`config.mk`:
```
export PLATFORM = asap7
export DESIGN_NAME = pe_seq_ctrl
export DESIGN_NICKNAME = d
export VERILOG_FILES = /design/src/rtl/pe_seq_ctrl.sv
export SDC_FILE = /design/constraint.sdc
export NUM_CORES = 1
export LEC_CHECK = 0
export ABC_AREA = 1
export BUFFER_PORTS_ARGS = -buffer_cell BUFx2_ASAP7_75t_R
export CAP_MARGIN = 15
export CORE_MARGIN = 2
export CORE_UTILIZATION = 46
export CORNER = TC
export DETAILED_ROUTE_END_ITERATION = 7
export PLACE_DENSITY = 0.77
export REMOVE_ABC_BUFFERS = 1
export SYNTH_ARGS = -nofsm -noshare
export SYNTH_HDL_FRONTEND = slang
export SYNTH_SLANG_ARGS = --single-unit
export TNS_END_PERCENT = 5
```
`constraint.sdc`:
```
# times in ps, capacitances in fF
create_clock -name clk -period 480 [get_ports clk]
set_input_delay 96 -clock clk [delete_from_list [all_inputs] [get_ports clk]]
set_output_delay 96 -clock clk [all_outputs]
set_load 2 [all_outputs]
```
`src/rtl/pe_seq_ctrl.sv`:
```
// Job sequencer for one PE MAC/round datapath: streams operand pairs into interleaved
// accumulator slots, drains the multiplier pipeline, then rounds and streams out one result per slot.
module pe_seq_ctrl #(
    parameter int unsigned DATA_W    = 16,
    parameter int unsigned NUM_SLOTS = 8,
    parameter int unsigned LEN_W     = 8
) (
    input  logic              clk,
    input  logic              rst_n,
    input  logic              start_i,
    input  logic [LEN_W-1:0]  cfg_len_i,
    input  logic [3:0]        cfg_slots_i,
    input  logic [2:0]        cfg_conn_i,
    output logic              busy_o,
    output logic              done_o,
    input  logic              a_valid_i,
    output logic              a_ready_o,
    input  logic [DATA_W-1:0] a_data1_i,
    input  logic [DATA_W-1:0] a_data2_i,
    output logic [DATA_W-1:0] pe_data_in_1_o,
    output logic [DATA_W-1:0] pe_data_in_2_o,
    output logic [3:0]        pe_add_number_o,
    output logic              pe_acc_clr_o,
    output logic [3:0]        pe_round_number_o,
    output logic              pe_rounder_en_o,
    output logic [2:0]        pe_connection_state_o,
    input  logic [DATA_W-1:0] pe_data_out_i,
    output logic              out_valid_o,
    input  logic              out_ready_i,
    output logic [DATA_W-1:0] out_data_o,
    output logic [3:0]        out_slot_o
);

    typedef enum logic [2:0] {
        StIdle,
        StRun,
        StDrain,
        StRound,
        StOut,
        StDone
    } state_e;

    localparam logic [3:0]       MaxSlots = 4'(NUM_SLOTS);
    localparam logic [LEN_W-1:0] LenOne   = LEN_W'(1);

    state_e           state_q, state_d;
    logic [LEN_W-1:0] len_q, len_d;
    logic [LEN_W-1:0] pass_q, pass_d;
    logic [3:0]       slots_q, slots_d;
    logic [3:0]       slot_q, slot_d;
    logic [3:0]       rnd_q, rnd_d;
    logic [3:0]       add_num_q, add_num_d;
    logic [2:0]       conn_q, conn_d;
    logic             drain_q, drain_d;
    logic             acc_clr_q, acc_clr_d;

    logic [LEN_W-1:0] len_clamp;
    logic [3:0]       slots_clamp;
    logic             run_st;
    logic             hs;
    logic             slot_last;
    logic             hs_last;
    logic             rnd_last;
    logic             rnd_active;
    logic             out_st;

    always_comb begin
        len_clamp   = (cfg_len_i == '0) ? LenOne : cfg_len_i;
        slots_clamp = cfg_slots_i;
        if (cfg_slots_i == 4'd0) begin
            slots_clamp = 4'd1;
        end else if (cfg_slots_i > MaxSlots) begin
            slots_clamp = MaxSlots;
        end
    end

    assign run_st     = (state_q == StRun);
    assign hs         = run_st & a_valid_i;
    assign slot_last  = (slot_q == slots_q - 4'd1);
    assign hs_last    = hs & slot_last & (pass_q == len_q - LenOne);
    assign rnd_last   = (rnd_q == slots_q - 4'd1);
    assign rnd_active = (state_q == StRound) || (state_q == StOut);
    assign out_st     = (state_q == StOut);

    always_comb begin
        state_d   = state_q;
        len_d     = len_q;
        pass_d    = pass_q;
        slots_d   = slots_q;
        slot_d    = slot_q;
        rnd_d     = rnd_q;
        conn_d    = conn_q;
        drain_d   = drain_q;
        // The slot index of a write trails its operand handshake by one cycle.
        add_num_d = hs ? slot_q : add_num_q;
        acc_clr_d = hs && (pass_q == '0);

        unique case (state_q)
            StIdle: begin
                if (start_i) begin
                    len_d   = len_clamp;
                    slots_d = slots_clamp;
                    conn_d  = cfg_conn_i;
                    slot_d  = 4'd0;
                    pass_d  = '0;
                    state_d = StRun;
                end
            end
            StRun: begin
                if (hs_last) begin
                    drain_d = 1'b0;
                    state_d = StDrain;
                end else if (hs) begin
                    if (slot_last) begin
                        slot_d = 4'd0;
                        pass_d = pass_q + LenOne;
                    end else begin
                        slot_d = slot_q + 4'd1;
                    end
                end
            end
            StDrain: begin
                if (drain_q) begin
                    rnd_d   = 4'd0;
                    state_d = StRound;
                end else begin
                    drain_d = 1'b1;
                end
            end
            StRound: begin
                state_d = StOut;
            end
            StOut: begin
                if (out_ready_i) begin
                    if (rnd_last) begin
                        state_d = StDone;
                    end else begin
                        rnd_d   = rnd_q + 4'd1;
                        state_d = StRound;
                    end
                end
            end
            StDone: begin
                state_d = StIdle;
            end
            default: begin
                state_d = StIdle;
            end
        endcase
    end

    always_ff @(posedge clk or negedge rst_n) begin
        if (!rst_n) begin
            state_q   <= StIdle;
            len_q     <= '0;
            pass_q    <= '0;
            slots_q   <= 4'd0;
            slot_q    <= 4'd0;
            rnd_q     <= 4'd0;
            conn_q    <= 3'd0;
            drain_q   <= 1'b0;
            add_num_q <= 4'd0;
            acc_clr_q <= 1'b0;
        end else begin
            state_q   <= state_d;
            len_q     <= len_d;
            pass_q    <= pass_d;
            slots_q   <= slots_d;
            slot_q    <= slot_d;
            rnd_q     <= rnd_d;
            conn_q    <= conn_d;
            drain_q   <= drain_d;
            add_num_q <= add_num_d;
            acc_clr_q <= acc_clr_d;
        end
    end

    // Operands are zeroed outside a handshake so stray products add nothing.
    always_comb begin
        busy_o                = (state_q != StIdle);
        done_o                = (state_q == StDone);
        a_ready_o             = run_st;
        pe_data_in_1_o        = hs ? a_data1_i : '0;
        pe_data_in_2_o        = hs ? a_data2_i : '0;
        pe_add_number_o       = add_num_q;
        pe_acc_clr_o          = acc_clr_q;
        pe_rounder_en_o       = rnd_active;
        pe_round_number_o     = rnd_active ? rnd_q : 4'd0;
        pe_connection_state_o = conn_q;
        out_valid_o           = out_st;
        out_data_o            = out_st ? pe_data_out_i : '0;
        out_slot_o            = out_st ? rnd_q : 4'd0;
    end

endmodule
```
## Word level (Yosys, flattened, before mapping)

Index checks and enable logic that the tools add are counted.

| operators by class | value |
|---|---|
| add/sub/neg operators | 5 |
| order comparisons | 1 |
| eq/ne operators | 16 |
| mux-type cells | 30 |
| bitwise gates (word level) | 3 |
| reduce and logical (&&, ||, !) cells | 16 |

Operators with widths:

| operator | count |
|---|---|
| $mux 16 | 3 |
| $mux 4 | 11 |
| $mux 8 | 5 |
| $logic_not 8->1 | 2 |
| $pmux 4 s2 | 2 |
| $pmux 8 s2 | 1 |
| $mux 3 | 5 |
| $pmux 3 s5 | 1 |
| $reduce_and 4->1 | 3 |
| $ne 2x2->1 const B | 5 |
| $add 4x1->4 const B | 2 |
| $add 8x1->8 const B | 1 |
| $eq 4x4->1 | 2 |
| $eq 8x8->1 | 1 |
| $sub 8x1->8 const B | 1 |
| $eq 3x2->1 const B | 2 |
| $eq 3x3->1 const B | 2 |
| $ne 2x1->1 const B | 3 |
| $reduce_bool 2->1 | 3 |
| $reduce_and 5->1 | 1 |
| $gt 4x4->1 const B | 1 |
| $logic_not 4->1 | 1 |
| $reduce_and 2->1 | 2 |
| $sub 4x1->4 const B | 1 |
| 8 further kinds | 10 |

| word-level totals | value |
|---|---|
| flip-flop bits (word level) | 40 |
| input port bits | 68 |

## Longest topological paths before layout

Gate-level depths: netlist of run 1.

| depth | value |
|---|---|
| word-level depth | 6 |
| mapped depth | 14 |
| gate-level depth less buffers | 12 |

## Least setup slack after synthesis of run 1

No wires, ideal clock.

| timing | value |
|---|---|
| kind | reg-to-reg |
| start point | register len_q[2] |
| end point | register pass_q[2] |
| setup time | 22.3 ps |
| data arrival time | 316.8 ps |
| slack | 140.9 ps |
| cell stages (with the launch flop) | 13 |
| buffers on the path | 1 |
| clock period less this slack | 339.1 ps |
| path through | DFFASRHQNx1 -> NAND2x1 -> NOR2x2 -> NAND2x1 -> INVx1 -> NOR2x1 -> NOR2x1 -> NAND2x1 -> AOI21x1 -> AOI21x1 -> BUFx6f -> NAND3x1 -> NAND2x2 |

| between the ends | value |
|---|---|
| longest elaborated chain between the ends | 5 |

RTL lines:

| element | RTL line | text |
|---|---|---|
| from (decl) | 47 | `logic [LEN_W-1:0] len_q, len_d;` |
| from (signal assigned) | 166 | `len_q <= len_d;` |
| $sub 8x1->8 | 80 | `assign hs_last = hs & slot_last & (pass_q == len_q - LenOne);` |
| $eq 8x8->1 | 80 |  |
| $and 1x1->1 | 80 |  |
| $ne 2x2->1 (no line) | -- |  |
| $reduce_and 5->1 (no line) | -- |  |
| to (signal assigned) | 167 | `pass_q <= pass_d;` |
| to (decl) | 48 | `logic [LEN_W-1:0] pass_q, pass_d;` |

Every way passes these cells.
A chain may end at the register's enable or synchronous reset.

## Worst setup path in the final report of run 1

| timing | value |
|---|---|
| start point | register state_q[2] |
| end point | output a_ready_o |

| between the ends | value |
|---|---|
| longest elaborated chain between the ends | 1 |

RTL lines:

| element | RTL line | text |
|---|---|---|
| from (decl) | 46 | `state_e state_q, state_d;` |
| from (signal assigned) | 154 | `state_q <= StIdle;` |
| from (signal assigned) | 165 | `state_q <= state_d;` |
| $eq 3x1->1 | 77 | `assign run_st = (state_q == StRun);` |
| to (decl) | 17 | `output logic a_ready_o,` |

Every way passes these cells.

==> results.toml, run 1 <==
[timing]
rsz0062_at_grt = "false"
hold_viol_final = 0
setup_tns_ps = 0
fin_crit_sh = 0.947
setup_ws_ps = 25.5
holdWs_ps = 54.2
worst_clock_skew_ps = 5.96
clock.fmax_mhz = 2200
min_period_ps = 454
drv_slew = 0
tightest_slew_ps = 185
setup_viol = 0
relSlewSlack = 0.422

[cts]
cts.sink_count = 40
insertion_delay_ps = 55
postCtsSetupBuffers = 0
clock_path_buffers = 2
cts.clk_slew.worst_paths_ps = 41
htree_num_levels = 2
root_buffer = "BUFx2"
cts_tree = "built"
postCtsHoldBufs = 0
cts_resized = 0
cts_made_buffers = 5

[synth]
syn_area_um2 = 52.2
ys_warn_count = 1
synthCells = 427
ys_ff_latch = 40
yosysSeqAreaShare = 0.291
avgSynthCellArea_um2 = 0.122
yosys.cell_types.count = 32

[cells_and_area]
areaGrowthSynthToFinish_pct = 24.4
nets = 658
drive_above_1_share = 0.433
utilization = 0.598
final.fill_count = 575
diodes = 0

[run]
cap_viol_max_count = 0

[floorplanning]
die_w_um = 14.7
io_pins = 137
die-area_um2 = 215
die-height_um = 14.7
initial_utilization = 0.481
fp.coreArea_um2 = 109
rows = 38

[hold_path]
worstHoldPathCells = 2
min_from = "cfg_slots_i[2]"
min_to = "slots_q[2]"
min_path_type = "in -> reg"

[critical_path]
crit_type = "reg -> out"
cp-start-kind = "register"
arrival_ps = 358
required_ps = 384
r2r_start = "slots_q[0]"
worst-r2r-cell-count = 9
r2r_slack_ps = 62
reg2reg_to = "pass_q[4]"
crit_fanout = 8
cp-end-kind = "output pin"

[route]
route.detailed.drc = 0
wirelength_um = 1190
drt-wirelength-per-cell_um = 1.79
drt_iter0_drc = 67
vias = 3956
firstDrtPassIters = 4
ant_nets = 0
via_per_inst = 5.93

[grt]
groute.usage.overall = 0.0666
grt_pass1_vias = 3680
grt_pass1_wl_um = 1890
grt_overflow = 0
grt_max_degree = 41

[place]
place.gp.congestion = 0.561
dp_slack_ps = 68.2
dpl.hpwl_um = 1040
io_buffers = 136

[power]
leakagePower_uw = 0.0529
max-vdd-ir-drop_uv = 3950
power_density_mw_per_mm2 = 10900

[status]
outcome = "finished, final reports clean"
[stage by stage]
step	area, µm²	std cells	power, µW
after floorplan	51.9	445	566
after global placement	64.2	659	649
after detailed placement	64.2	659	656
after CTS	64.9	667	710
after global routing	64.9	667	740
final	64.9	667	705
[routing by layer]
metal / GRT usage / vias up / wire length, µm
M3: 0.117 / 228 / 483
M7: 0 / - / 0
M1: - / 1616 / -
M4: 0.0328 / 22 / 175
M6: 0 / 0 / 0
M2: 0.167 / 2090 / 513
M5: 0.0109 / 0 / 22
[flip-flops by register name, summed over array words and instances, names as in the netlist]
register               flops
drain_q                    1
pe_acc_clr_o               1
rnd_q                      4
len_q                      8
pass_q                     8
slot_q                     4
state_q                    3
pe_connection_state_o      3
pe_add_number_o            4
slots_q                    4
[worst max-delay path, cell delays in order, from the launching register on]
cell	delay [ps]
DFFASRHQNx1	82
INVx1	32
NOR2x1	37
NAND2x1	61
INVx1	51
BUFx2	37
[worst max path at each step]
stage	endpoint	slack, ps	from	cells after the start
floorplan	pass_q[1]	85	state_q[1]	5
global placement	pass_q[5]	78	slots_q[0]	9
detailed placement	pass_q[6]	68	slots_q[0]	9
CTS	a_ready_o	25	state_q[2]	5
global route	a_ready_o	6	state_q[2]	5
finish	a_ready_o	26	state_q[2]	5
[power by group]
part	leakage [µW]	internal, µW	switching (µW)
Sequential	0.00630	123	49.9
Clock	0.000827	21.2	34.6
Combinational	0.0457	189	287
Total	0.0529	333	372
[layout by cell type, fill, tap and decap left out, types with 7 or more instances in the layout]
| master | n |
|---|---|
| AND2x2 | 67 |
| AND3x1 | 15 |
| AO21x1 | 19 |
| AOI21x1 | 15 |
| BUFx2 | 141 |
| DFFASRHQNx1 | 40 |
| INVx1 | 55 |
| NAND2x1 | 42 |
| NAND2x2 | 8 |
| NAND3x1 | 12 |
| NOR2x1 | 45 |
| OA21x2 | 7 |
| OAI21x1 | 35 |
| TIEHIx1 | 40 |
| XOR2x2 | 14 |
[synth_stat cells]
cell          n  share of area
NAND3x1      12          0.037
NAND2x1      42          0.070
OA21x2        7          0.014
OAI22x1       1         0.0028
NOR3x1        4          0.012
AND3x1       15          0.025
NAND2x2       8          0.022
AND5x1        1         0.0022
AO21x1       19          0.032
AND2x2       67           0.11
AND4x1        2         0.0039
TIEHIx1       1        0.00084
NOR2x1       45          0.075
BUFx3         1         0.0017
BUFx6f        6          0.017
DFFASRHQNx1  40           0.29
AO22x1        2         0.0050
XNOR2x2       4          0.012
NAND3x2       1         0.0056
NOR3x2        1         0.0056
INVx6         1         0.0022
BUFx2        13          0.018
BUFx4f        1         0.0022
NOR2x2        4          0.011
XOR2x2       14          0.043
OR3x1         4         0.0067
OAI21x1      35          0.078
INVx1        55          0.046
AOI22x1       2         0.0056
OR5x1         1         0.0022
INVx2         3         0.0034
AOI21x1      15          0.034
[kinds of logic after synthesis]
logic type | after synthesis | share of synthesized area
compound gates | 81 | 0.171
xor+xnor | 18 | 0.0553
buf+inv | 80 | 0.0905
flops | 40 | 0.291
other cells | 1 | 0.000838
simple gates | 207 | 0.392
[final cells by class]
class | instances | area [µm²] | share of cell area
Multi-Input combinational cell | 306 | 32.3 | 0.497
Timing Repair Buffer | 138 | 10.1 | 0.155
Clock buffer | 6 | 0.569 | 0.00876
Sequential cell | 40 | 15.2 | 0.234
Inverter | 59 | 2.70 | 0.0416
Tie cell | 40 | 1.75 | 0.0270
Clock inverter | 2 | 0.160 | 0.00247
Tap cell | 76 | 2.22 | 0.0341
Note: power is estimated with default switching activity, not from simulation.
==> run 2, diff against run 1 <==
Settings changed: HOLD_SLACK_MARGIN set to 5.0, SETUP_SLACK_MARGIN set to 30.0, SKIP_LAST_GASP set to 1.
==> run 2 against run 1 <==
Compared with the run above: clock power about the same; worst hold slack worse by 0.28 ps; setup slack better by 25 ps; clock skew decreased by 0.43 ps; highest routed layer unchanged.
==> results.toml, run 2 (synthesis results as in run 1) <==
[place]
place.gp.congestion = 0.561
io_buffers = 136
placed_area_um2 = 64.2
dp_cells = 659
dpl.hpwl_um = 1040
dp_slack_ps = 68.2

[cts]
cts.clk_slew.worst_paths_ps = 40
cts_tree = "built"
cts_made_buffers = 5
cts.sink_count = 40
insertion_delay_ps = 55
clock_path_buffers = 2
postCtsHoldBufs = 0
root_buffer = "BUFx2"
htree_num_levels = 2

[status]
outcome = "finished, final reports clean"

[timing]
hold_viol_final = 0
clock.fmax_mhz = 2330
setup_ws_ps = 51.0
tightest_slew_ps = 183
worst_clock_skew_ps = 5.53
min_period_ps = 429
setup_tns_ps = 0
fin_crit_sh = 0.894
setup_viol = 0
relSlewSlack = 0.427
rsz0062_at_grt = "false"
drv_slew = 0

[critical_path]
worst-r2r-cell-count = 9
cp-start-kind = "register"
r2r_slack_ps = 62
required_ps = 384
slowest_stage = "DFFASRHQNx1"
crit_fanout = 8
crit_type = "reg -> out"
cpLargestDelayFamily = "buffers and inverters"
crit_path_frequent_cell = "INVx1"
cpPeakStageDelay_ps = 81
critPathCapture = "a_ready_o"
path_cells = "INVx1 > NOR2x1 > NAND2x2 > INVx1 > BUFx2"
reg2reg_to = "pass_q[4]"
arrival_ps = 333
cp-end-kind = "output pin"
cp_num_cells = 5
r2r_start = "slots_q[0]"
cp-startpoint = "state_q[2]"
worst-path-buf-inv = 3

[cells_and_area]
seq_area_um2 = 15.2
drive_above_1_share = 0.435
diodes = 0
finalInstanceArea_um2 = 65.0
multi_input_area_um2 = 32.3
areaGrowthSynthToFinish_pct = 24.5
final_common_cell = "BUFx2"
final.fill_count = 574
layout_common_cells = "BUFx2 (141), AND2x2 (67), INVx1 (55)"
nets = 658
largestRegisters = "len_q x8, pass_q x8"
fin_cells = 667

[floorplanning]
fp.coreArea_um2 = 109
die-height_um = 14.7
die_w_um = 14.7
initial_utilization = 0.481
die-area_um2 = 215
rows = 38
io_pins = 137

[route]
route.detailed.drc = 0
vias = 3978
wirelength_um = 1190
wl_m2_um = 508
ant_nets = 0
firstDrtPassIters = 3
m3WireLength_um = 482
wl_m4_um = 180
drt_iter0_drc = 71
via_per_inst = 5.96
drt-wirelength-per-cell_um = 1.79
top_layer_used = "M5"

[power]
p_sw_uw = 373
max-vdd-ir-drop_uv = 3950
power_frac_seq = 0.245
switching_share = 0.528
power_density_mw_per_mm2 = 10900
power.clock.fraction = 0.079
internal-power_uw = 333
leakagePower_uw = 0.0529
p_comb_frac = 0.676

[grt]
grt_overflow = 0
grt_pass1_wl_um = 1900
grt_pass1_vias = 3680
groute.usage.overall = 0.0666
grt_max_degree = 41

[hold_path]
min_path_type = "in -> reg"

[run]
cap_viol_max_count = 0
-- run 2: how the worst min path moves through the flow --
stage | startpoint | endpoint | slack [ps] | cells past startpoint
finish | cfg_slots_i[2] | slots_q[2] | 54 | 2
global route | cfg_slots_i[2] | slots_q[2] | 51 | 2
CTS | cfg_len_i[1] | len_q[1] | 54 | 2
detailed placement | rnd_q[2] | rnd_q[2] | 67 | 1
global placement | rnd_q[2] | rnd_q[2] | 65 | 1
floorplan | rnd_q[2] | rnd_q[2] | 63 | 1
-- run 2: cell type report --
type                    instances  share of cell area
multi-input cells             306               0.498
flip-flops and latches         40               0.233
repair buffers                138               0.155
inverters                      59              0.0415
well taps                      76              0.0341
tie cells                      40              0.0269
clock buffers                   6             0.00875
clock inverters                 2             0.00247
-- run 2: repair_timing --
action / 4_1_cts / 5_1_grt
endpoints found under the setup margin: 1 / 0
gates resized for setup: 1 / 0
setup buffers: 0 / 0
-- run 2: stage by stage --
stage	power, µW	util	hold WS, ps
after floorplan	566	-	62.6
after global placement	649	0.591	64.7
after detailed placement	656	0.591	66.5
after CTS	711	0.598	53.6
after global routing	741	0.598	50.9
final	707	0.598	53.9
-- run 2: routing by layer --
layer,GRT usage,vias up
M5,0.0109,0
M6,0,0
M1,-,1616
M4,0.0328,28
M7,0,-
M3,0.117,245
M2,0.167,2089
-- run 2: power by group through the flow --
stage	combinational (µW)	clock, µW	sequential (µW)
after CTS	481	56.4	173
after detailed placement	480	0	176
after global routing	504	59.8	177
final	478	55.8	173
after global placement	473	0	176
after floorplan	396	0	171
-- run 2: worst register-to-register path: cells and delay by family (launching register included) --
family	cells	stage delay, ps
flip-flops	1	109
AND/OR/NAND/NOR	7	194
AO/OA/AOI/OAI	2	97
==> run 3, diff against run 2 <==
Clock period 480 ps to 510 ps, I/O delays scaled along.
==> run 3 against run 2 <==
Compared with the run above: sequential power decreased by 6%; power decreased by 5.0%; sequential share of layout area about the same; sequential cell count unchanged; combinational power decreased by 6.3%; clock skew increased by 0.20 ps; highest routed layer unchanged.
==> results.toml, run 3 (synthesis results as in run 1) <==
[hold_path]
min_path_type = "in -> reg"

[timing]
drv_slew = 0
setup_viol = 0
relSlewSlack = 0.450
hold_viol_final = 0
setup_ws_ps = 46.4
tightest_slew_ps = 176
clock.fmax_mhz = 2160
rsz0062_at_grt = "false"
worst_clock_skew_ps = 5.72
min_period_ps = 464
fin_crit_sh = 0.909
setup_tns_ps = 0

[cells_and_area]
final.fill_count = 584
areaGrowthSynthToFinish_pct = 24.6
nets = 658
layout_common_cells = "BUFx2 (141), AND2x2 (67), INVx1 (55)"
utilization = 0.599
largestRegisters = "len_q x8, pass_q x8"
final_common_cell = "BUFx2"
drive_above_1_share = 0.433
finalInstanceArea_um2 = 65.1
diodes = 0

[grt]
grt_pass1_wl_um = 1870
grt_max_degree = 41
grt_overflow = 0
groute.usage.overall = 0.0662
grt_pass1_vias = 3654

[floorplanning]
io_pins = 137
die-height_um = 14.7
initial_utilization = 0.481
rows = 38
die-area_um2 = 215
die_w_um = 14.7
fp.coreArea_um2 = 109

[cts]
insertion_delay_ps = 56
cts_resized = 0
htree_num_levels = 2
postCtsHoldBufs = 0
postCtsSetupBuffers = 0
clock_path_buffers = 2
cts_made_buffers = 5
cts_tree = "built"
cts.sink_count = 40
cts.clk_slew.worst_paths_ps = 41
root_buffer = "BUFx2"

[critical_path]
crit_path_frequent_cell = "INVx1"
worst-path-buf-inv = 3
crit_type = "reg -> out"
cp-start-kind = "register"
cpPeakStageDelay_ps = 81
path_cells = "INVx1 > NOR2x1 > NAND2x1 > INVx1 > BUFx2"
cpLargestDelayFamily = "buffers and inverters"
arrival_ps = 362
cp-end-kind = "output pin"
slowest_stage = "DFFASRHQNx1"
crit_fanout = 8
required_ps = 408

[route]
ant_nets = 0
wirelength_um = 1190
via_per_inst = 5.85
route.detailed.drc = 0
firstDrtPassIters = 3
vias = 3899
drt-wirelength-per-cell_um = 1.79
drt_iter0_drc = 56

[place]
dpl.hpwl_um = 1040
place.gp.congestion = 0.553
placed_area_um2 = 64.2
io_buffers = 136
dp_slack_ps = 97.7

[power]
power_uw = 671
leakagePower_uw = 0.0531
power_density_mw_per_mm2 = 10300
max-vdd-ir-drop_uv = 4300

[status]
outcome = "finished, final reports clean"

[run]
cap_viol_max_count = 0
[run 3: cell types whose count changed in the layout (fill, tap and decap cells not counted), sizes merged]
cell / before / now
INV: 61 / 60
BUF: 144 / 145
[run 3: layout make-up]
class                   count  area [µm²]  share of cell area
multi-input cells         306        32.3               0.496
flip-flops and latches     40        15.2               0.233
repair buffers            138        10.1               0.155
inverters                  59        2.70              0.0415
well taps                  76        2.22              0.0341
tie cells                  40        1.75              0.0269
clock buffers               7       0.773              0.0119
clock inverters             1       0.102             0.00157
[run 3: per-stage QoR]
step | hold WS [ps] | instances
2_1_floorplan | 62.6 | 445
3_3_place_gp | 64.4 | 659
3_5_place_dp | 65.9 | 659
4_1_cts | 59.4 | 667
5_1_grt | 55.6 | 667
6_report | 59.7 | 667
[run 3: path summary, 6_finish.rpt]
check	from	to	slack, ps	cells after the start
min in group asynchronous	rst_n	len_q[5]	73	1
max reg2reg	slots_q[0]	pass_q[6]	92	9
min reg2reg	rnd_q[2]	rnd_q[2]	63	1
max	state_q[2]	a_ready_o	46	5
min	cfg_slots_i[1]	slots_q[1]	60	2
max in group asynchronous	rst_n	drain_q	399	1
[run 3: worst reg2reg max path, stage delays in order (launching register included)]
cell and delay, ps:
DFFASRHQNx1 109, NAND2x2 51, NOR3x1 33, OAI21x1 19
NAND2x1 12, NAND2x1 21, NOR3x1 24, AOI21x1 79
NAND3x1 35, NAND2x2 17
[run 3: where the power goes]
group / switching, µW / leakage [µW] / internal [µW]
Combinational: 270 / 0.0457 / 178
Clock: 32.4 / 0.00108 / 27.7
Sequential: 47.6 / 0.00630 / 116
Total: 350 / 0.0531 / 321
[run 3: metal layers]
metal	vias to the layer above	routed length [µm]	track usage
M3	226	486	0.115
M1	1616	-	-
M4	21	157	0.0319
M7	-	0	0
M6	0	0	0
M5	0	21	0.0106
M2	2036	527	0.168
